The PDK used here is IHP SG13G2 with a modified .lib file: the timing, capacitance and power values were changed, while the .lef, .gds and wire RC files are unchanged. All results below are for the modified .lib, and differ from what the original PDK gives.

File: src/rtl/instr_fetch.sv
// LEGv8 fetch stage: PC register, one-word ready/ack fetch, registered instruction and next-PC selection.
// Build option: define FETCH_BR_EN to honour register-indirect branches (BR/br_reg).
//
// state | meaning
// FETCH | request outstanding at pc, waiting for imem_ack
// VALID | instr/instr_pc held for decode until id_ready
module instr_fetch #(
    parameter logic [63:0] RESET_PC = 64'h0
) (
    input  logic        clk,
    input  logic        rst_n,
    output logic        imem_req,
    output logic [63:0] imem_addr,
    input  logic        imem_ack,
    input  logic [31:0] imem_rdata,
    output logic [31:0] instr,
    output logic [63:0] instr_pc,
    output logic        instr_valid,
    input  logic        id_ready,
    input  logic        BrTaken,
    input  logic        UncondBr,
    input  logic        BR,
    input  logic [63:0] br_reg,
    output logic [63:0] pc_plus4
);

    typedef enum logic {
        FETCH = 1'b0,
        VALID = 1'b1
    } state_t;

    localparam logic [63:0] RESET_PC_ALIGNED = {RESET_PC[63:2], 2'b00};

    state_t      state;
    state_t      state_nxt;
    logic [63:0] pc;
    logic [63:0] pc_nxt;
    logic [31:0] instr_nxt;
    logic [63:0] instr_pc_nxt;
    logic        instr_valid_nxt;
    logic        req_fsm;
    logic [63:0] br_off;
    logic [63:0] target_pc;

    always_ff @(posedge clk or negedge rst_n) begin
        if (!rst_n) begin
            state       <= FETCH;
            pc          <= RESET_PC_ALIGNED;
            instr       <= 32'h0;
            instr_pc    <= 64'h0;
            instr_valid <= 1'b0;
        end else begin
            state       <= state_nxt;
            pc          <= pc_nxt;
            instr       <= instr_nxt;
            instr_pc    <= instr_pc_nxt;
            instr_valid <= instr_valid_nxt;
        end
    end

    // Offsets come from the registered instruction, so there is no loop through decode.
    always_comb begin
        if (UncondBr) begin
            br_off = {{36{instr[25]}}, instr[25:0], 2'b00};
        end else begin
            br_off = {{43{instr[23]}}, instr[23:5], 2'b00};
        end
    end

`ifdef FETCH_BR_EN
    logic [1:0] unused_br_lsb;
    assign unused_br_lsb = br_reg[1:0];

    always_comb begin
        if (BR) begin
            target_pc = {br_reg[63:2], 2'b00};
        end else if (BrTaken) begin
            target_pc = instr_pc + br_off;
        end else begin
            target_pc = instr_pc + 64'd4;
        end
    end
`else
    logic unused_br;
    assign unused_br = ^{BR, br_reg};

    always_comb begin
        if (BrTaken) begin
            target_pc = instr_pc + br_off;
        end else begin
            target_pc = instr_pc + 64'd4;
        end
    end
`endif

    always_comb begin
        state_nxt       = state;
        pc_nxt          = pc;
        instr_nxt       = instr;
        instr_pc_nxt    = instr_pc;
        instr_valid_nxt = instr_valid;
        req_fsm         = 1'b0;
        case (state)
            FETCH: begin
                req_fsm = 1'b1;
                if (imem_ack) begin
                    instr_nxt       = imem_rdata;
                    instr_pc_nxt    = pc;
                    instr_valid_nxt = 1'b1;
                    state_nxt       = VALID;
                end
            end
            VALID: begin
                // Branch inputs are only looked at here, so garbage while stalled is harmless.
                if (id_ready) begin
                    pc_nxt          = target_pc;
                    instr_valid_nxt = 1'b0;
                    state_nxt       = FETCH;
                end
            end
            default: begin
                state_nxt = FETCH;
            end
        endcase
    end

    // Gating with rst_n drops the request immediately when reset asserts mid-fetch.
    assign imem_req  = req_fsm & rst_n;
    assign imem_addr = pc;
    assign pc_plus4  = instr_pc + 64'd4;

endmodule

File: config.mk
export PLATFORM = ihp-sg13g2
export DESIGN_NAME = instr_fetch
export DESIGN_NICKNAME = d
export VERILOG_FILES = /design/src/rtl/instr_fetch.sv
export SDC_FILE = /design/constraint.sdc
export NUM_CORES = 1
export LEC_CHECK = 0
export ABC_AREA = 1
export BUFFER_PORTS_ARGS = -buffer_cell sg13g2_buf_1
export CORE_ASPECT_RATIO = 2
export CORE_MARGIN = 20
export CORE_UTILIZATION = 39
export CTS_BUF_LIST = sg13g2_buf_4 sg13g2_buf_8
export DETAILED_ROUTE_END_ITERATION = 8
export GPL_TIMING_DRIVEN = 0
export LIB_FILES = /design/modified/sg13g2_stdcell_typ_1p20V_25C.lib
export SYNTH_ARGS = -nofsm -noshare
export SYNTH_HDL_FRONTEND = slang
export SYNTH_SLANG_ARGS = --single-unit
File: constraint.sdc
create_clock -name clk -period 5.32 [get_ports clk]
set_input_delay 0.532 -clock clk [delete_from_list [all_inputs] [get_ports clk]]
set_output_delay 0.532 -clock clk [all_outputs]
set_load 0.05 [all_outputs]
File: ihp-sg13g2_excerpts/config.mk
# Some lines of ihp-sg13g2/config.mk
# A value set with ?= is a default, which the design's own settings replace.
export DONT_USE_CELLS += \
sg13g2_lgcp_1 \
sg13g2_sighold \
sg13g2_slgcp_1 \
sg13g2_dfrbp_2
export CORE_MARGIN ?= 17.5
export PLACE_DENSITY ?= 0.65
export MIN_ROUTING_LAYER    ?= Metal2
export MAX_ROUTING_LAYER    ?= Metal5
File: ihp-sg13g2_excerpts/tech.lef
# Some lines of ihp-sg13g2/lef/sg13g2_tech.lef
LAYER Metal2
  TYPE ROUTING ;
  DIRECTION VERTICAL ;
  PITCH 0.48 ;
  WIDTH 0.20 ;
END Metal2
LAYER Metal3
  TYPE ROUTING ;
  DIRECTION HORIZONTAL ;
  PITCH 0.42 ;
  WIDTH 0.20 ;
END Metal3
LAYER Metal4
  TYPE ROUTING ;
  DIRECTION VERTICAL ;
  PITCH 0.48 ;
  WIDTH 0.20 ;
END Metal4
LAYER Metal5
  TYPE ROUTING ;
  DIRECTION HORIZONTAL ;
  PITCH 0.42 ;
  WIDTH 0.20 ;
END Metal5
# Some lines of ihp-sg13g2/lef/sg13g2_stdcell.lef
SITE CoreSite
  CLASS CORE ;
  SIZE 0.48 BY 3.78 ;
END CoreSite
File: ihp-sg13g2_excerpts/setRC.tcl
# Some lines of ihp-sg13g2/setRC.tcl
# kohm/um and pF/um, for estimates until the routed wires are extracted.
set_layer_rc -layer Metal2 -resistance 2.53519E-03 -capacitance 1.69121E-04
set_layer_rc -layer Metal3 -resistance 1.54329E-03 -capacitance 1.82832E-04
set_layer_rc -layer Metal4 -resistance 6.31424E-04 -capacitance 1.66454E-04
set_layer_rc -layer Metal5 -resistance 6.84051E-04 -capacitance 8.57431E-05
set_wire_rc -signal -resistance 2.07259E-03 -capacitance 1.73072E-04
set_wire_rc -clock -resistance 2.48603E-03 -capacitance 1.44812E-04
File: ihp-sg13g2_excerpts/modified/cells.lib
/* modified .lib (not the original values) */
/* An excerpt, not the whole library; the values are the modified ones that the flow read. It holds,
   for a selection of cell families, the type with the most total area after synthesis of the first
   run. It also covers part of the worst setup path after synthesis of the first run. Delay tables
   are given for some arcs of that path, cut to the rows and columns near its slews and loads. The
   other tables are samples, cut to their first index points. Other cells, attributes and tables are
   omitted. */
/* /design/modified/sg13g2_stdcell_typ_1p20V_25C.lib (modified) */
library (sg13g2_stdcell_typ_1p20V_25C) {
  delay_model : table_lookup;
  capacitive_load_unit (1,pf);
  leakage_power_unit : "1pW";
  time_unit : "1ns";
  voltage_unit : "1V";
  input_threshold_pct_fall : 50;
  input_threshold_pct_rise : 50;
  nom_voltage : 1.2;
  output_threshold_pct_fall : 50;
  output_threshold_pct_rise : 50;
  slew_lower_threshold_pct_fall : 20;
  slew_lower_threshold_pct_rise : 20;
  slew_upper_threshold_pct_fall : 80;
  slew_upper_threshold_pct_rise : 80;
  power_lut_template (POWER_7x7ds1) {
    variable_1 : input_transition_time;
    variable_2 : total_output_net_capacitance;
  }
  lu_table_template (TIMING_DELAY_7x7ds1) {
    variable_1 : input_net_transition;
    variable_2 : total_output_net_capacitance;
  }
  power_lut_template (passive_POWER_7x1ds1) {
    variable_1 : input_transition_time;
  }
  cell (sg13g2_a21oi_1) {
    area : 9.072;
    cell_leakage_power : 50.3699;
    pin (Y) {
      direction : "output";
      function : "!((A1*A2)+B1)";
      timing () {
        related_pin : "A1";
        timing_sense : negative_unate;
        timing_type : combinational;
        cell_rise (TIMING_DELAY_7x7ds1) {
          index_1 ("0.0186, 0.0966, 0.174");
          index_2 ("0.001, 0.0234");
          values ( \
            "0.0572304, 0.218018", \
            "0.0886303, 0.257618", \
            "0.105819, 0.290911" \
          );
        }
      }
    }
    pin (A1) {
      direction : "input";
      capacitance : 0.00364684;
    }
    pin (A2) {
      direction : "input";
      capacitance : 0.00368988;
    }
    pin (B1) {
      direction : "input";
      capacitance : 0.00348273;
    }
  }
  cell (sg13g2_and3_1) {
    area : 12.7008;
    cell_leakage_power : 80.6641;
    pin (X) {
      direction : "output";
      function : "(A*B*C)";
      timing () {
        related_pin : "A";
        timing_sense : positive_unate;
        timing_type : combinational;
        cell_rise (TIMING_DELAY_7x7ds1) {
          index_1 ("0.0186, 0.0966, 0.174");
          index_2 ("0.001, 0.0234");
          values ( \
            "0.0925974, 0.170473", \
            "0.125351, 0.203753", \
            "0.149194, 0.229177" \
          );
        }
      }
    }
    pin (A) {
      direction : "input";
      capacitance : 0.00243429;
    }
    pin (B) {
      direction : "input";
      capacitance : 0.00241383;
    }
    pin (C) {
      direction : "input";
      capacitance : 0.00242158;
    }
  }
  cell (sg13g2_buf_1) {
    area : 7.2576;
    cell_leakage_power : 52.9522;
    pin (X) {
      direction : "output";
      function : "A";
      timing () {
        related_pin : "A";
        timing_sense : positive_unate;
        timing_type : combinational;
        cell_rise (TIMING_DELAY_7x7ds1) {
          index_1 ("0.0186, 0.0966");
          index_2 ("0.001, 0.0234");
          values ( \
            "0.0472159, 0.109549", \
            "0.0788256, 0.141767" \
          );
        }
      }
    }
    pin (A) {
      direction : "input";
      capacitance : 0.00244446;
    }
  }
  cell (sg13g2_dfrbpq_1) {
    area : 48.9888;
    cell_leakage_power : 183.786;
    pin (Q) {
      direction : "output";
      function : "IQ";
      timing () {
        related_pin : "CLK";
        timing_sense : non_unate;
        timing_type : rising_edge;
        cell_rise (TIMING_DELAY_7x7ds1) {
          index_1 ("0.0186, 0.0966, 0.174");
          index_2 ("0.0648, 0.108");
          values ( \
            "0.303068, 0.410656", \
            "0.337181, 0.44484", \
            "0.360155, 0.46778" \
          );
        }
      }
    }
    pin (CLK) {
      direction : "input";
      capacitance : 0.00326822;
      internal_power () {
        rise_power (passive_POWER_7x1ds1) {
          index_1 ("0.0186, 0.0966, 0.174");
          values ( \
            "0.00817463, 0.00788877, 0.00790831" \
          );
        }
      }
    }
    pin (D) {
      direction : "input";
      capacitance : 0.00167515;
    }
    pin (RESET_B) {
      direction : "input";
      capacitance : 0.00600226;
    }
    ff (IQ,IQN) {
      clear : "RESET_B'";
      clocked_on : "CLK";
      next_state : "D";
    }
  }
  cell (sg13g2_inv_1) {
    area : 5.4432;
    cell_leakage_power : 23.9412;
    pin (Y) {
      direction : "output";
      function : "!(A)";
    }
    pin (A) {
      direction : "input";
      capacitance : 0.00372769;
    }
  }
  cell (sg13g2_inv_8) {
    area : 18.144;
    pin (Y) {
      direction : "output";
      function : "!(A)";
      timing () {
        related_pin : "A";
        timing_sense : negative_unate;
        timing_type : combinational;
        cell_fall (TIMING_DELAY_7x7ds1) {
          index_1 ("0.174, 0.3294");
          index_2 ("0.001, 0.1872");
          values ( \
            "0.0596283, 0.233821", \
            "0.0742611, 0.312022" \
          );
        }
      }
    }
    pin (A) {
      direction : "input";
      capacitance : 0.0291859;
    }
  }
  cell (sg13g2_mux2_1) {
    area : 18.144;
    cell_leakage_power : 100.999;
    pin (X) {
      direction : "output";
      function : "(!S*A0)+(S*A1)";
      timing () {
        related_pin : "A0";
        timing_sense : positive_unate;
        timing_type : combinational;
        cell_rise (TIMING_DELAY_7x7ds1) {
          index_1 ("0.0186, 0.0966, 0.174");
          index_2 ("0.001, 0.0234");
          values ( \
            "0.113533, 0.215019", \
            "0.164568, 0.266532", \
            "0.199297, 0.302544" \
          );
        }
      }
    }
    pin (A0) {
      direction : "input";
      capacitance : 0.00278055;
    }
    pin (A1) {
      direction : "input";
      capacitance : 0.00288461;
    }
    pin (S) {
      direction : "input";
      capacitance : 0.00505031;
    }
  }
  cell (sg13g2_nand2_1) {
    area : 7.2576;
    cell_leakage_power : 58.4968;
    pin (Y) {
      direction : "output";
      function : "!(A*B)";
    }
    pin (A) {
      direction : "input";
      capacitance : 0.00378057;
    }
    pin (B) {
      direction : "input";
      capacitance : 0.00390134;
    }
  }
  cell (sg13g2_nand2_2) {
    area : 10.8864;
    pin (Y) {
      direction : "output";
      function : "!(A*B)";
      timing () {
        related_pin : "A";
        timing_sense : negative_unate;
        timing_type : combinational;
        cell_fall (TIMING_DELAY_7x7ds1) {
          index_1 ("0.0186, 0.0966, 0.174, 0.3294");
          index_2 ("0.001, 0.0468");
          values ( \
            "0.0396954, 0.183736", \
            "0.0695898, 0.242936", \
            "0.0864569, 0.294355", \
            "0.10916, 0.375256" \
          );
        }
      }
    }
    pin (A) {
      direction : "input";
      capacitance : 0.00732502;
    }
    pin (B) {
      direction : "input";
      capacitance : 0.0074842;
    }
  }
  cell (sg13g2_nor2_1) {
    area : 7.2576;
    cell_leakage_power : 32.3402;
    pin (Y) {
      direction : "output";
      function : "!(A+B)";
      internal_power () {
        related_pin : "B";
        rise_power (POWER_7x7ds1) {
          index_1 ("0.0186, 0.0966, 0.174");
          index_2 ("0.001, 0.0234, 0.039");
          values ( \
            "0.00122381, 0.00145271, 0.00145408", \
            "0.0011781, 0.00131394, 0.0013334", \
            "0.00126253, 0.00130182, 0.00131225" \
          );
        }
      }
    }
    pin (A) {
      direction : "input";
      capacitance : 0.00337515;
    }
    pin (B) {
      direction : "input";
      capacitance : 0.00324016;
    }
  }
  cell (sg13g2_nor2_2) {
    area : 10.8864;
    pin (Y) {
      direction : "output";
      function : "!(A+B)";
      timing () {
        related_pin : "B";
        timing_sense : negative_unate;
        timing_type : combinational;
        cell_rise (TIMING_DELAY_7x7ds1) {
          index_1 ("0.0186, 0.0966, 0.174");
          index_2 ("0.001, 0.0234, 0.039");
          values ( \
            "0.0276442, 0.0883923, 0.129028", \
            "0.0459106, 0.118585, 0.160133", \
            "0.0553099, 0.143836, 0.189058" \
          );
        }
      }
    }
    pin (A) {
      direction : "input";
      capacitance : 0.00644169;
    }
    pin (B) {
      direction : "input";
      capacitance : 0.0062208;
    }
  }
  cell (sg13g2_o21ai_1) {
    area : 9.072;
    cell_leakage_power : 49.3896;
    pin (Y) {
      direction : "output";
      function : "!((A1+A2)*B1)";
      timing () {
        related_pin : "A1";
        timing_sense : negative_unate;
        timing_type : combinational;
        cell_rise (TIMING_DELAY_7x7ds1) {
          index_1 ("0.0186, 0.0966");
          index_2 ("0.001, 0.0234, 0.039");
          values ( \
            "0.10962, 0.366748, 0.542814", \
            "0.156371, 0.419892, 0.596422" \
          );
        }
      }
    }
    pin (A1) {
      direction : "input";
      capacitance : 0.00377614;
    }
    pin (A2) {
      direction : "input";
      capacitance : 0.00374147;
    }
    pin (B1) {
      direction : "input";
      capacitance : 0.00359479;
    }
  }
  cell (sg13g2_or2_1) {
    area : 9.072;
    cell_leakage_power : 48.2559;
    pin (X) {
      direction : "output";
      function : "(A+B)";
      timing () {
        related_pin : "A";
        timing_sense : positive_unate;
        timing_type : combinational;
        cell_rise (TIMING_DELAY_7x7ds1) {
          index_1 ("0.0186, 0.0966, 0.174");
          index_2 ("0.001, 0.0234, 0.039");
          values ( \
            "0.0535484, 0.116224, 0.157485", \
            "0.0888539, 0.152027, 0.193338", \
            "0.111622, 0.175621, 0.216894" \
          );
        }
      }
    }
    pin (A) {
      direction : "input";
      capacitance : 0.00249344;
    }
    pin (B) {
      direction : "input";
      capacitance : 0.00232009;
    }
  }
  cell (sg13g2_xnor2_1) {
    area : 14.5152;
    cell_leakage_power : 138.285;
    pin (Y) {
      direction : "output";
      function : "!(A^B)";
      timing () {
        related_pin : "B";
        timing_sense : non_unate;
        timing_type : combinational;
        cell_rise (TIMING_DELAY_7x7ds1) {
          index_1 ("0.0186, 0.0966");
          index_2 ("0.039, 0.0648");
          values ( \
            "0.281042, 0.435611", \
            "0.318797, 0.473489" \
          );
        }
      }
      internal_power () {
        related_pin : "B";
        rise_power (POWER_7x7ds1) {
          index_1 ("0.0186, 0.0966, 0.174");
          index_2 ("0.001, 0.0234");
          values ( \
            "0.00572736, 0.00570355", \
            "0.00548458, 0.00559809", \
            "0.0054886, 0.00560812" \
          );
        }
      }
    }
    pin (A) {
      direction : "input";
      capacitance : 0.00556557;
    }
    pin (B) {
      direction : "input";
      capacitance : 0.00503743;
    }
  }
}
# results with the modified .lib
Yosys cells after proc, flatten, opt, wreduce, memory -nomap -nowiden
Index checks and enable logic that the tools add are counted.
{ "classes": {"muxes": 9, "bitwise": 2, "eq_ne": 2, "add_sub_neg": 2, "n_reduce_logical": 3} }
{ "ops": {"columns": ["cell", "count"], "rows": [
  ["64-bit 2-to-1 mux", 2],
  ["64-bit by 3-bit adder with 64-bit output (second input constant)", 1],
  ["64-bit adder", 1],
  ["2-bit AND reduction", 3],
  ["1-bit 2-to-1 mux", 5],
  ["2-bit inequality test (second input constant)", 2],
  ["1-bit case mux with 2 select lines", 2],
  ["1-bit AND", 1],
  ["1-bit NOT", 1]
]} }
{ "word_totals": {"elab_cells": 23, "regBits": 162, "output_inout_bits": 226} }

Logic depth before layout (Yosys ltp)
Gate-level depths: netlist of the first run.
{ "logic_depth": {"depth_word": 3, "depth_mapped": 48} }

Least setup slack after synthesis of the first run
Ideal clock, no wire load.
{ "synth_timing": {"path_type": "reg2out", "from": "register instr_pc[2]", "to": "output port pc_plus4[62]", "path_slack_ns": 0.689, "stages_incl_launch_ff": 30, "arrival_time_ns": 4.099, "required_time_ns": 4.788, "cell_sequence": "dfrbpq_1 inv_8 nor2_2 nand2_2 nor2_2 nand2_2 nor2_2 nand2_2 nor2_2 nand2_2 nor2_2 nand2_2 nor2_2 nand2_2 nor4_2 nand4_1 nor3_2 inv_2 nor2_2 nand2_2 nor4_2 nand2_2 nor4_2 nand2_2 nor2_2 inv_2 nor3_2 nand2_2 nor3_2 xnor2_1"} }
{ "synth_between": {"elab_chain_cells": 1} }
{ "synth_rtl": {"columns": ["item", "line", "rtl"], "rows": [
  ["from (decl)", "17", "output logic [63:0] instr_pc,"],
  ["from (signal assigned)", "56", "instr_pc <= instr_pc_nxt;"],
  ["64-bit by 3-bit adder with 64-bit output", "130", "assign pc_plus4 = instr_pc + 64'd4;"],
  ["to (decl)", "24", "output logic [63:0] pc_plus4"]
]} }
Every way passes these cells.

Final worst setup path of the first run
{ "layout_timing": {"from": "register instr_pc[2]", "to": "output port pc_plus4[63]"} }
Same word-level chain as after synthesis.

Cells and area after synthesis of the first run, for the excerpt's cell types
{ "synth_cells_by_type": {"columns": ["cell", "count", "area_um2"], "rows": [
  ["dfrbpq_1", 162, 7936.2],
  ["nor2_1", 395, 2866.8],
  ["xnor2_1", 128, 1857.9],
  ["a21oi_1", 176, 1596.7],
  ["inv_1", 207, 1126.7],
  ["mux2_1", 32, 580.6],
  ["buf_1", 70, 508.0],
  ["nand2_1", 59, 428.2],
  ["o21ai_1", 33, 299.4],
  ["nor2_2", 12, 130.6],
  ["nand2_2", 11, 119.8],
  ["inv_8", 1, 18.1],
  ["and3_1", 1, 12.7],
  ["or2_1", 1, 9.1],
  ["types not in the excerpt (17)", 314, 3031.8],
  ["all cells", 1602, 20522.6]
]} }

Slew, load and delay along the worst setup path after synthesis of the first run
Ideal clock, no wire load.
{ "synth_path_start": {"path_type": "reg2out", "launch_clk_at_ns": 0.0000} }
{ "synth_path_arcs": {"columns": ["cell", "pins", "edge_in_out", "in_slew_ns", "load_cap_pF", "cell_delay_ns"], "rows": [
  ["dfrbpq_1", "CLK->Q", "rise->rise", 0.0000, 0.0855, 0.3464],
  ["inv_8", "A->Y", "rise->fall", 0.3167, 0.0691, 0.1581],
  ["nor2_2", "A->Y", "fall->rise", 0.1205, 0.0125, 0.0947],
  ["nand2_2", "A->Y", "rise->fall", 0.0694, 0.0111, 0.0950],
  ["nor2_2", "B->Y", "fall->rise", 0.1006, 0.0108, 0.0784],
  ["nand2_2", "A->Y", "rise->fall", 0.0666, 0.0147, 0.1067],
  ["nor2_2", "B->Y", "fall->rise", 0.1176, 0.0125, 0.0880],
  ["nand2_2", "A->Y", "rise->fall", 0.0749, 0.0111, 0.0976],
  ["nor2_2", "B->Y", "fall->rise", 0.1006, 0.0125, 0.0842],
  ["nand2_2", "A->Y", "rise->fall", 0.0722, 0.0111, 0.0964],
  ["nor2_2", "B->Y", "fall->rise", 0.1006, 0.0125, 0.0842],
  ["nand2_2", "A->Y", "rise->fall", 0.0722, 0.0141, 0.1073],
  ["[... 6 more ...]", null, null, null, null, null],
  ["nor2_2", "B->Y", "fall->rise", 0.0684, 0.0234, 0.1076],
  ["nand2_2", "A->Y", "rise->fall", 0.1109, 0.0173, 0.1366],
  ["nor4_2", "D->Y", "fall->rise", 0.1232, 0.0195, 0.1837],
  ["nand2_2", "A->Y", "rise->fall", 0.2038, 0.0141, 0.1534],
  ["nor4_2", "D->Y", "fall->rise", 0.1184, 0.0150, 0.1584],
  ["nand2_2", "A->Y", "rise->fall", 0.1756, 0.0262, 0.2012],
  ["nor2_2", "B->Y", "fall->rise", 0.1598, 0.0164, 0.1123],
  ["inv_2", "A->Y", "rise->fall", 0.0950, 0.0060, 0.0660],
  ["nor3_2", "C->Y", "fall->rise", 0.0440, 0.0125, 0.0947],
  ["nand2_2", "A->Y", "rise->fall", 0.1080, 0.0092, 0.1038],
  ["nor3_2", "C->Y", "fall->rise", 0.0943, 0.0051, 0.0781],
  ["xnor2_1", "B->Y", "rise->rise", 0.0800, 0.0533, 0.3966]
]} }
{ "synth_path_end": {"arrival_time_ns": 4.0994, "required_time_ns": 4.7880, "path_slack_ns": 0.6886} }

# results with the modified .lib
==> results of run 1 <==
-- per-stage QoR --
step	hold WS [ns]	cell area [um2]	setup slack, ns	util
finish	0.293	24500	0.344	0.471
global route	0.295	24500	-0.0338	0.471
CTS	0.293	24300	0.0238	0.467
detailed placement	0.290	23000	-0.336	0.443
global placement	0.285	22400	-0.305	0.431
floorplan	0.321	20500	0.689	-
-- worst max-delay path, delay by kind of cell, from the launching register on --
family	cells	cell delay, ns
buffers and inverters	7	0.79
flip-flops	1	0.22
AND/OR/NAND/NOR	26	3.14
-- final cells by class --
class | count | area [um2]
Buffer | 73 | 535
Clock buffer | 49 | 1160
Clock inverter | 2 | 10.9
Fill cell | 3332 | 27500
Inverter | 213 | 1180
Multi-Input combinational cell | 1154 | 10900
Sequential cell | 162 | 7940
Timing Repair Buffer | 374 | 2750
-- placed cells by master, fill, tap and decap left out, drive strengths merged, types with 12 or more instances in the layout --
cell    synthesis  layout
nor2          407     407
buf            73     496
nand2          70      70
mux2           32      32
inv           213     215
a21oi         176     176
dfrbpq        162     162
xor2           12      12
xnor2         128     128
nor2b         165     165
o21ai          33      33
nor3          103     103
-- metal layers --
metal	wire (um)	GRT usage
Metal2	31100	0.284
Metal3	25600	0.160
Metal4	4220	0.0103
Metal5	5	0
-- power groups by stage --
stage / Sequential [mW] / Combinational, mW / Clock, mW
2_1_floorplan: 2.74 / 1.88 / 0
3_3_place_gp: 2.04 / 3.50 / 0
3_5_place_dp: 2.03 / 3.56 / 0
4_1_cts: 2.03 / 3.58 / 0.972
5_1_grt: 2.08 / 3.90 / 1.03
6_report: 2.03 / 3.57 / 0.966
-- what timing repair did --
action	CTS	global route
setup endpoints to repair	16	14
hold endpoints to repair	0	0
setup buffers	10	18
gates resized for setup	2	9
pin swaps	7	9
-- sequential cells by signal, indices dropped and copies added, names as in the netlist --
register and cells:
imem_addr 64, instr_pc 64, instr 32, instr_valid 1
state 1
-- how the worst min path moves through the flow --
stage               depth (start not counted)  slack (ns)                      start                  endpoint
floorplan                                   2        0.32    instr_pc[0]$_DFFE_PN0P_   instr_pc[0]$_DFFE_PN0P_
global placement                            2        0.28  imem_addr[54]$_DFFE_PN0P_  instr_pc[54]$_DFFE_PN0P_
detailed placement                          2        0.29  imem_addr[50]$_DFFE_PN0P_  instr_pc[50]$_DFFE_PN0P_
CTS                                         2        0.29   imem_addr[3]$_DFFE_PN0P_   instr_pc[3]$_DFFE_PN0P_
global route                                2        0.29  imem_addr[61]$_DFFE_PN0P_  instr_pc[61]$_DFFE_PN0P_
finish                                      2        0.29  imem_addr[47]$_DFFE_PN0P_  instr_pc[47]$_DFFE_PN0P_
-- logic make-up after synthesis --
| logic type | count (synthesis) |
|---|---|
| AND/OR/NAND/NOR | 771 |
| buffers and inverters | 286 |
| AO/OA/AOI/OAI | 211 |
| flip-flops | 162 |
| XOR/XNOR | 140 |
| multiplexers | 32 |
==> results.md, run 1 <==
- Status: finished, violations left
- Failing checks: max-fanout violations
- Slowest-stage cell, CP: dfrbpq_2
- Most numerous cell in the Yosys netlist: nor2_1
- Slew @ Worst Pin: 0.347 ns
- Most frequent cells after synthesis: 395 x nor2_1, 207 x inv_1, 176 x a21oi_1
- Net load switching power: 3.54 mW
- Top fanout value on the critical path: 5
- Vias per cell: 5.83
- Max-Cap Viols: 0
- Internal cell power: 3.02 mW
- Most frequent CP cell: nand2_2
- R2R Path End: imem_addr[62]$_DFFE_PN0P_
- DR vias: 11800
- Final Hold Viols: 0
- Tap cells: 0
- Post-synth top area share: 0.387
- Mux cell area share after synthesis: 0.0283
- Largest net degree at the start of global routing: 17
- R2r setup slk: 0.89 ns
- Relative slew slack: 0.861
- Iteration-0 DRC count of the detailed router: 696
- Crit path launch type: flop
- Worst R2R Path Depth: 37
- First-pass GRT wire length: between 80000 and 90000 um
- Critical Path End Type: primary output
- Worst reg2reg startpoint: instr_pc[2]$_DFFE_PN0P_
- Ys flop type: dfrbpq_1
- Setup TNS: 0 ns
- CTS root buffer: buf_8
- CP peak stage delay: between 0.2 and 0.25 ns
- GRT Residual Overflow: 0
- DIE WIDTH: 202 um
- Post-Route Skew: 0.0181 ns
- Setup crit end: pc_plus4[63]
- Compound-cell area share of the yosys netlist: 0.0935
- Sw frac: 0.540
- Pins Over Slew Limit: 0
- Post-detail-place hpwl: between 50000 and 60000 um
- Leakage: 1190 nW
- Sink Count: 162
- Core Region: 52000 um2
- GRT Total Usage: 0.110
- Wire length per cell: 30.0 um
- Post-route DRC: 0
- Critical path class: flop to primary output
- XOR/XNOR share of the synthesized area: 0.0990
- Die Height: 364 um
- Initial DRT Pass Iterations: 5
- Max IR drop VDD: 3490 uV
- Hold Buf Count CTS: 0
- CP required: 4.79 ns
- ANT nets after route: 0
- Nets: between 2000 and 2500
- Die ar.: 73700 um2
- Synthesized flop and latch total: around 160
- Clk buf depth: 3
- CTS tree: done
- Vias in the first global route: 11600
- Simple-gate portion of the synthesized area: 0.309
- Critical path arrival: 4.44 ns
- Clock share of power: 0.147
- Count of different cell masters after synthesis: 31
- Mapped Nets: 1705
- Placed insts: 1948
- Fraction of layout cells with a size suffix above 1: 0.0523
- Post-Route WL: 60900 um
- Initial antenna violation count: 0
- Pwr Density: 268 nW/um2
- Worst-Skew Late Latency: around 0.32 ns
- Ys Warns: 1
- # diodes: 0
- Gpl congestion: between 0.5 and 0.6
- Num CTS Buffers: 49
- Largest family of logic cells by synthesized area: simple AND/OR/NAND/NOR gates
- Initial Util: 0.395
- Min Tclk post-route: 4.98 ns
- H-tree depth: 5
- Seq/Total Area, Yosys: 0.387
- Hold Crit Class: flop to flop
- Logic pwr share: 0.544
- Netlist Area Pre-Place: between 20000 and 25000 um2
- Ratio of final minimum period to clock period: 0.935
- Layout Cells excl Fill: slightly above 2000
- Row count: between 80 and 90
- Final Setup Violations: 0
- CP startpoint: instr_pc[2]$_DFFE_PN0P_
- Max-fanout violation count: 1
- Fmax: roughly 0.2 GHz
- Largest area contributor in the netlist: dfrbpq_1
- Synth Area per Inst: 12.8 um2
- Ports: 329
- Sequential Power Share: 0.309
- Design Power: 6.56 mW
- Synthesis-to-finish area growth: 19.2%
- Clock slew at reported path FFs: 0.03 ns
- Buffers on Ports: 261
- Ranking of synthesized cells by area: dfrbpq_1 39%, nor2_1 14%, xnor2_1 9.1%
- Post-Synthesis Cells: 1602
Note: power is estimated with default switching activity, not from simulation.
==> run 2, diff against run 1 <==
CORE_UTILIZATION = 40   (was 39)
# results with the modified .lib
==> results.md, run 2 (synthesis results as in run 1) <==
- CP required: 4.79 ns (about the same)
- DIE WIDTH: 200 um (was 202 um)
- Top fanout value on the critical path: 5 (unchanged)
- Initial Util: 0.404 (was 0.395)
- Max IR drop VDD: 3450 uV (was 3490 uV)
- Die Height: 360 um (was 364 um)
- Worst path bufs/invs: 7 (unchanged)
- Gpl congestion: 0.540 (was 0.578)
- Synthesis-to-finish area growth: 19.2% (about the same)
- Clock slew at reported path FFs: 0.03 ns (about the same)
- Most frequent cells in the layout: 434 x buf_1, 395 x nor2_1, 209 x inv_1 (was 435 x buf_1, 395 x nor2_1, 209 x inv_1)
- Num CTS Buffers: 49 (unchanged)
- Failing checks: max-fanout violations (unchanged)
- Die ar.: 72100 um2 (was 73700 um2)
- Max-fanout violation count: 1 (unchanged)
- H-tree depth: 5 (unchanged)
- Fraction of layout cells with a size suffix above 1: 0.0523 (unchanged)
- Metal3 Usage GRT: 0.162 (was 0.160)
- Final Setup Violations: 0 (unchanged)
- Crit-path leading delay family: simple AND/OR/NAND/NOR gates (unchanged)
- Critical path class: flop to primary output (unchanged)
- Critical Path End Type: primary output (unchanged)
- ANT nets after route: 0 (unchanged)
- Wire length per cell: 29.8 um (was 30.0 um)
- Leakage: 1140 nW (was 1190 nW)
- Most frequent CP cell: nand2_2 (unchanged)
- Post-Route Skew: 0.00868 ns (was 0.0181 ns)
- Final Hold Viols: 0 (unchanged)
- Post-Route WL: 60500 um (was 60900 um)
- Post-detail-place hpwl: 50900 um (was 51100 um)
- Vias per cell: 5.88 (was 5.83)
- Tap cells: 0 (unchanged)
- Vias in the first global route: 11500 (was 11600)
- Metal2 usage: 0.281 (was 0.284)
- CP peak stage delay: 0.23 ns (was 0.22 ns)
- GRT Total Usage: 0.111 (was 0.110)
- Final Util: 0.482 (was 0.471)
- Worst-Skew Late Latency: 0.31 ns (was 0.32 ns)
- Iteration-0 DRC count of the detailed router: 680 (was 696)
- Buffers on Ports: 261 (unchanged)
- Ports: 329 (unchanged)
- Core Region: 50800 um2 (was 52000 um2)
- Post-route DRC: 0 (unchanged)
- Commonest non-fill, non-tap cell in the layout: buf_1 (unchanged)
- Min Tclk post-route: 5.01 ns (was 4.98 ns)
- Pwr Density: 268 nW/um2 (about the same)
- DR vias: 11900 (was 11800)
- Pins Over Slew Limit: 0 (unchanged)
- Global route hottest layer: Metal2 (unchanged)
- CTS root buffer: buf_8 (unchanged)
- Max-Cap Viols: 0 (unchanged)
- Slew @ Worst Pin: 0.346 ns (was 0.347 ns)
- Metal4 Usage GRT: 0.0126 (was 0.0103)
- Slowest-stage cell, CP: dfrbpq_2 (unchanged)
- Fmax: 0.200 GHz (was 0.201 GHz)
- Clk buf depth: 3 (unchanged)
- Largest net degree at the start of global routing: 17 (unchanged)
- Ratio of final minimum period to clock period: 0.941 (was 0.935)
- Initial antenna violation count: 0 (unchanged)
- Nets: 2130 (unchanged)
- Hold Crit Class: flop to flop (unchanged)
- Sink Count: 162 (unchanged)
- CTS tree: done (unchanged)
- Design Power: 6.57 mW (was 6.56 mW)
- GRT Residual Overflow: 0 (unchanged)
- Relative slew slack: 0.862 (was 0.861)
- Initial DRT Pass Iterations: 5 (unchanged)
- Crit path launch type: flop (unchanged)
- # diodes: 0 (unchanged)
- Status: finished, violations left (unchanged)
- Row count: 84 (was 85)
- First-pass GRT wire length: 87900 um (was 89700 um)
- Critical path arrival: 4.47 ns (was 4.44 ns)
## run 2: changes by cell type in the layout (fill, tap and decap cells not counted)
cell,before,now
buf_4,4,7
buf_2,8,6
buf_1,435,434
nand2_1,58,59
nand2_2,12,11
nor2b_1,163,162
nor2b_2,2,3
nor3_1,98,99
nor3_2,5,4
## run 2: power breakdown
part           internal (mW)  switching, mW
Sequential              1.70          0.337
Clock                  0.547          0.413
Combinational          0.771           2.80
Total                   3.01           3.55
## run 2: metrics by stage
step                      hold slack [ns]  instances  worst slack, ns  area (um2)  setup TNS [ns]
after floorplan                     0.321       1602            0.689       20500               0
after global placement              0.285       1863           -0.165       22400          -0.453
after detailed placement            0.292       1949           -0.264       23000          -0.910
after CTS                           0.290       2009           0.0194       24300               0
after global routing                0.306       2027          -0.0297       24500          -0.111
final                               0.296       2027            0.315       24500               0
## run 2: layout make-up
type / count / area, um2
Sequential cell: 162 / 7940
Inverter: 213 / 1180
Buffer: 73 / 535
Multi-Input combinational cell: 1154 / 10900
Fill cell: 3178 / 26300
Clock inverter: 2 / 10.9
Timing Repair Buffer: 374 / 2770
Clock buffer: 49 / 1160
## run 2: final timing paths
kind	start	endpoint	slack, ns	cells past startpoint
worst min register to register	imem_addr[11]$_DFFE_PN0P_	instr_pc[11]$_DFFE_PN0P_	0.30	2
worst min-delay path	imem_addr[11]$_DFFE_PN0P_	instr_pc[11]$_DFFE_PN0P_	0.30	2
worst max register to register	instr_pc[2]$_DFFE_PN0P_	imem_addr[59]$_DFFE_PN0P_	0.85	38
worst max-delay path	instr_pc[2]$_DFFE_PN0P_	pc_plus4[63]	0.31	33
max in group asynchronous	rst_n	instr_pc[33]$_DFFE_PN0P_	3.81	5
min in group asynchronous	rst_n	instr[11]$_DFFE_PN0P_	0.79	3
## run 2: tightest hold or removal path: cells and delay by family (launching register included)
family / cells / cell delay [ns]
flops: 1 / 0.17
compound gates: 1 / 0.04
simple gates: 1 / 0.06
## run 2: layer usage
layer	vias to the layer above	routed length, um
Metal1	5998	-
Metal2	5467	30900
Metal3	447	25200
Metal4	4	4290
Metal5	-	7
## run 2: timing repair
action	CTS	global route
setup buffers	9	18
setup endpoints to repair	15	14
gates resized for setup	2	9
pin swaps	6	9
hold buffers	0	0
==> run 3, diff against run 2 <==
CELL_PAD_IN_SITES_DETAIL_PLACEMENT = 2   (was unset)
CELL_PAD_IN_SITES_GLOBAL_PLACEMENT = 2   (was unset)
CORE_UTILIZATION = 33   (was 40)
PLACE_DENSITY_LB_ADDON = 0.1   (was unset)
# results with the modified .lib
==> results.md, run 3 (synthesis results as in run 1) <==
- Sink Count: 162 (unchanged)
- Post-Route Skew: 0.00994 ns (was 0.00868 ns)
- Largest net degree at the start of global routing: 17 (unchanged)
- Setup TNS: 0 ns (unchanged)
- Vias in the first global route: 12700 (was 11500)
- Post-Route WL: 74200 um (was 60500 um)
- Max IR drop VDD: 7710 uV (was 3450 uV)
- Leakage: 1570 nW (was 1140 nW)
- Ports: 329 (unchanged)
- Synthesis-to-finish area growth: 19.5% (was 19.2%)
- Top fanout value on the critical path: 5 (unchanged)
- Failing checks: max-fanout violations (unchanged)
- Slew @ Worst Pin: 0.426 ns (was 0.346 ns)
- Most frequent cells in the layout: 429 x buf_1, 394 x nor2_1, 209 x inv_1 (was 434 x buf_1, 395 x nor2_1, 209 x inv_1)
- Die ar.: 84900 um2 (was 72100 um2)
- Ratio of final minimum period to clock period: 0.958 (was 0.941)
- DR vias: 12000 (was 11900)
- Final Hold Viols: 0 (unchanged)
- CP required: 4.79 ns (about the same)
- Initial antenna violation count: 0 (unchanged)
- Worst-Skew Late Latency: 0.31 ns (about the same)
- Initial DRT Pass Iterations: 5 (unchanged)
- Critical Path End Type: primary output (unchanged)
- Initial Util: 0.335 (was 0.404)
- Vias per cell: 5.89 (was 5.88)
- H-tree depth: 5 (unchanged)
- Pins Over Slew Limit: 0 (unchanged)
- Status: finished, violations left (unchanged)
- Iteration-0 DRC count of the detailed router: 535 (was 680)
- Min Tclk post-route: 5.10 ns (was 5.01 ns)
- GRT Total Usage: 0.116 (was 0.111)
- CP peak stage delay: 0.21 ns (was 0.23 ns)
- Relative slew slack: 0.830 (was 0.862)
- Hold Buf Count CTS: 0 (unchanged)
- Unrepaired setup endpoints after global routing: yes
- Buffers on Ports: 261 (unchanged)
- Max-fanout violation count: 1 (unchanged)
- Gpl congestion: 0.586 (was 0.540)
- DIE WIDTH: 216 um (was 200 um)
- Post-route DRC: 0 (unchanged)
- Post-detail-place hpwl: 62800 um (was 50900 um)
- Tap cells: 0 (unchanged)
- Critical path class: flop to primary output (unchanged)
- Pwr Density: 276 nW/um2 (was 268 nW/um2)
- Crit path launch type: flop (unchanged)
- CTS tree: done (unchanged)
- Critical path arrival: 4.56 ns (was 4.47 ns)
- Wire length per cell: 36.5 um (was 29.8 um)
- ANT nets after route: 0 (unchanged)
- Die Height: 393 um (was 360 um)
- Worst hold stages: 2 (unchanged)
- Nets: 2133 (was 2130)
- Hold Crit Class: flop to flop (unchanged)
- Placed insts: 1947 (was 1949)
- Num CTS Buffers: 49 (unchanged)
- CTS root buffer: buf_8 (unchanged)
- Fmax: 0.196 GHz (was 0.200 GHz)
- Slowest-stage cell, CP: dfrbpq_2 (unchanged)
- Layout Cells excl Fill: 2030 (was 2027)
- Most frequent CP cell: nand2_2 (unchanged)
- GRT Residual Overflow: 0 (unchanged)
- Row count: 92 (was 84)
- Final Setup Violations: 0 (unchanged)
- Worst R2R Path Depth: 38 (unchanged)
- # diodes: 0 (unchanged)
- First-pass GRT wire length: 107000 um (was 87900 um)
- Clk buf depth: 3 (unchanged)
- Commonest non-fill, non-tap cell in the layout: buf_1 (unchanged)
- Max-Cap Viols: 0 (unchanged)
- Fraction of layout cells with a size suffix above 1: 0.0571 (was 0.0523)
- Core Region: 61300 um2 (was 50800 um2)
- Clock slew at reported path FFs: 0.03 ns (about the same)
==> run 3: timing repair <==
action                                 in CTS  in global routing
pin swaps                                   8                 11
setup buffers                              15                 17
setup endpoints to repair                  27                 18
gates resized for setup                     7                 19
endpoints found under the hold margin       0                  0
==> run 3: metal layers <==
metal	global-route usage	wire length (um)
Metal2	0.318	42500
Metal3	0.163	30200
Metal4	0.00244	1420
Metal5	0	0
==> run 3: final timing paths <==
kind / start / end / slack, ns
max in group asynchronous: rst_n / instr_pc[53]$_DFFE_PN0P_ / 3.77
hold / removal: imem_addr[9]$_DFFE_PN0P_ / instr_pc[9]$_DFFE_PN0P_ / 0.30
setup reg to reg: instr_pc[2]$_DFFE_PN0P_ / imem_addr[61]$_DFFE_PN0P_ / 0.75
setup / recovery: instr_pc[2]$_DFFE_PN0P_ / pc_plus4[61] / 0.22
min in group asynchronous: rst_n / instr_pc[15]$_DFFE_PN0P_ / 0.88
hold reg to reg: imem_addr[9]$_DFFE_PN0P_ / instr_pc[9]$_DFFE_PN0P_ / 0.30
==> run 3: cell type report <==
class | count | area [um2]
Buffer | 73 | 535
Multi-Input combinational cell | 1154 | 10900
Clock buffer | 49 | 1160
Sequential cell | 162 | 7940
Clock inverter | 2 | 10.9
Timing Repair Buffer | 377 | 2820
Inverter | 213 | 1180
Fill cell | 4439 | 36700
==> run 3: critical path, delay by kind of cell, from the launching register on <==
family                 cells  cell delay (ns)
XOR/XNOR                   1             0.14
flip-flops                 1             0.21
AND/OR/NAND/NOR           24             3.00
buffers and inverters      8             0.92
==> run 3: through the flow <==
stage	utilization	power [mW]	setup slack, ns	hold WS, ns	cell area (um2)
global route	0.400	7.24	-0.189	0.316	24500
global placement	0.366	5.70	-0.465	0.281	22400
finish	0.400	6.77	0.224	0.297	24500
CTS	0.397	6.81	-0.000567	0.302	24300
detailed placement	0.376	5.79	-0.561	0.295	23000
floorplan	-	4.62	0.689	0.321	20500
==> run 3: power by group <==
group	internal [mW]	switching (mW)	total, mW
combinational	0.783	2.94	3.73
sequential	1.70	0.352	2.05
clock	0.548	0.445	0.995
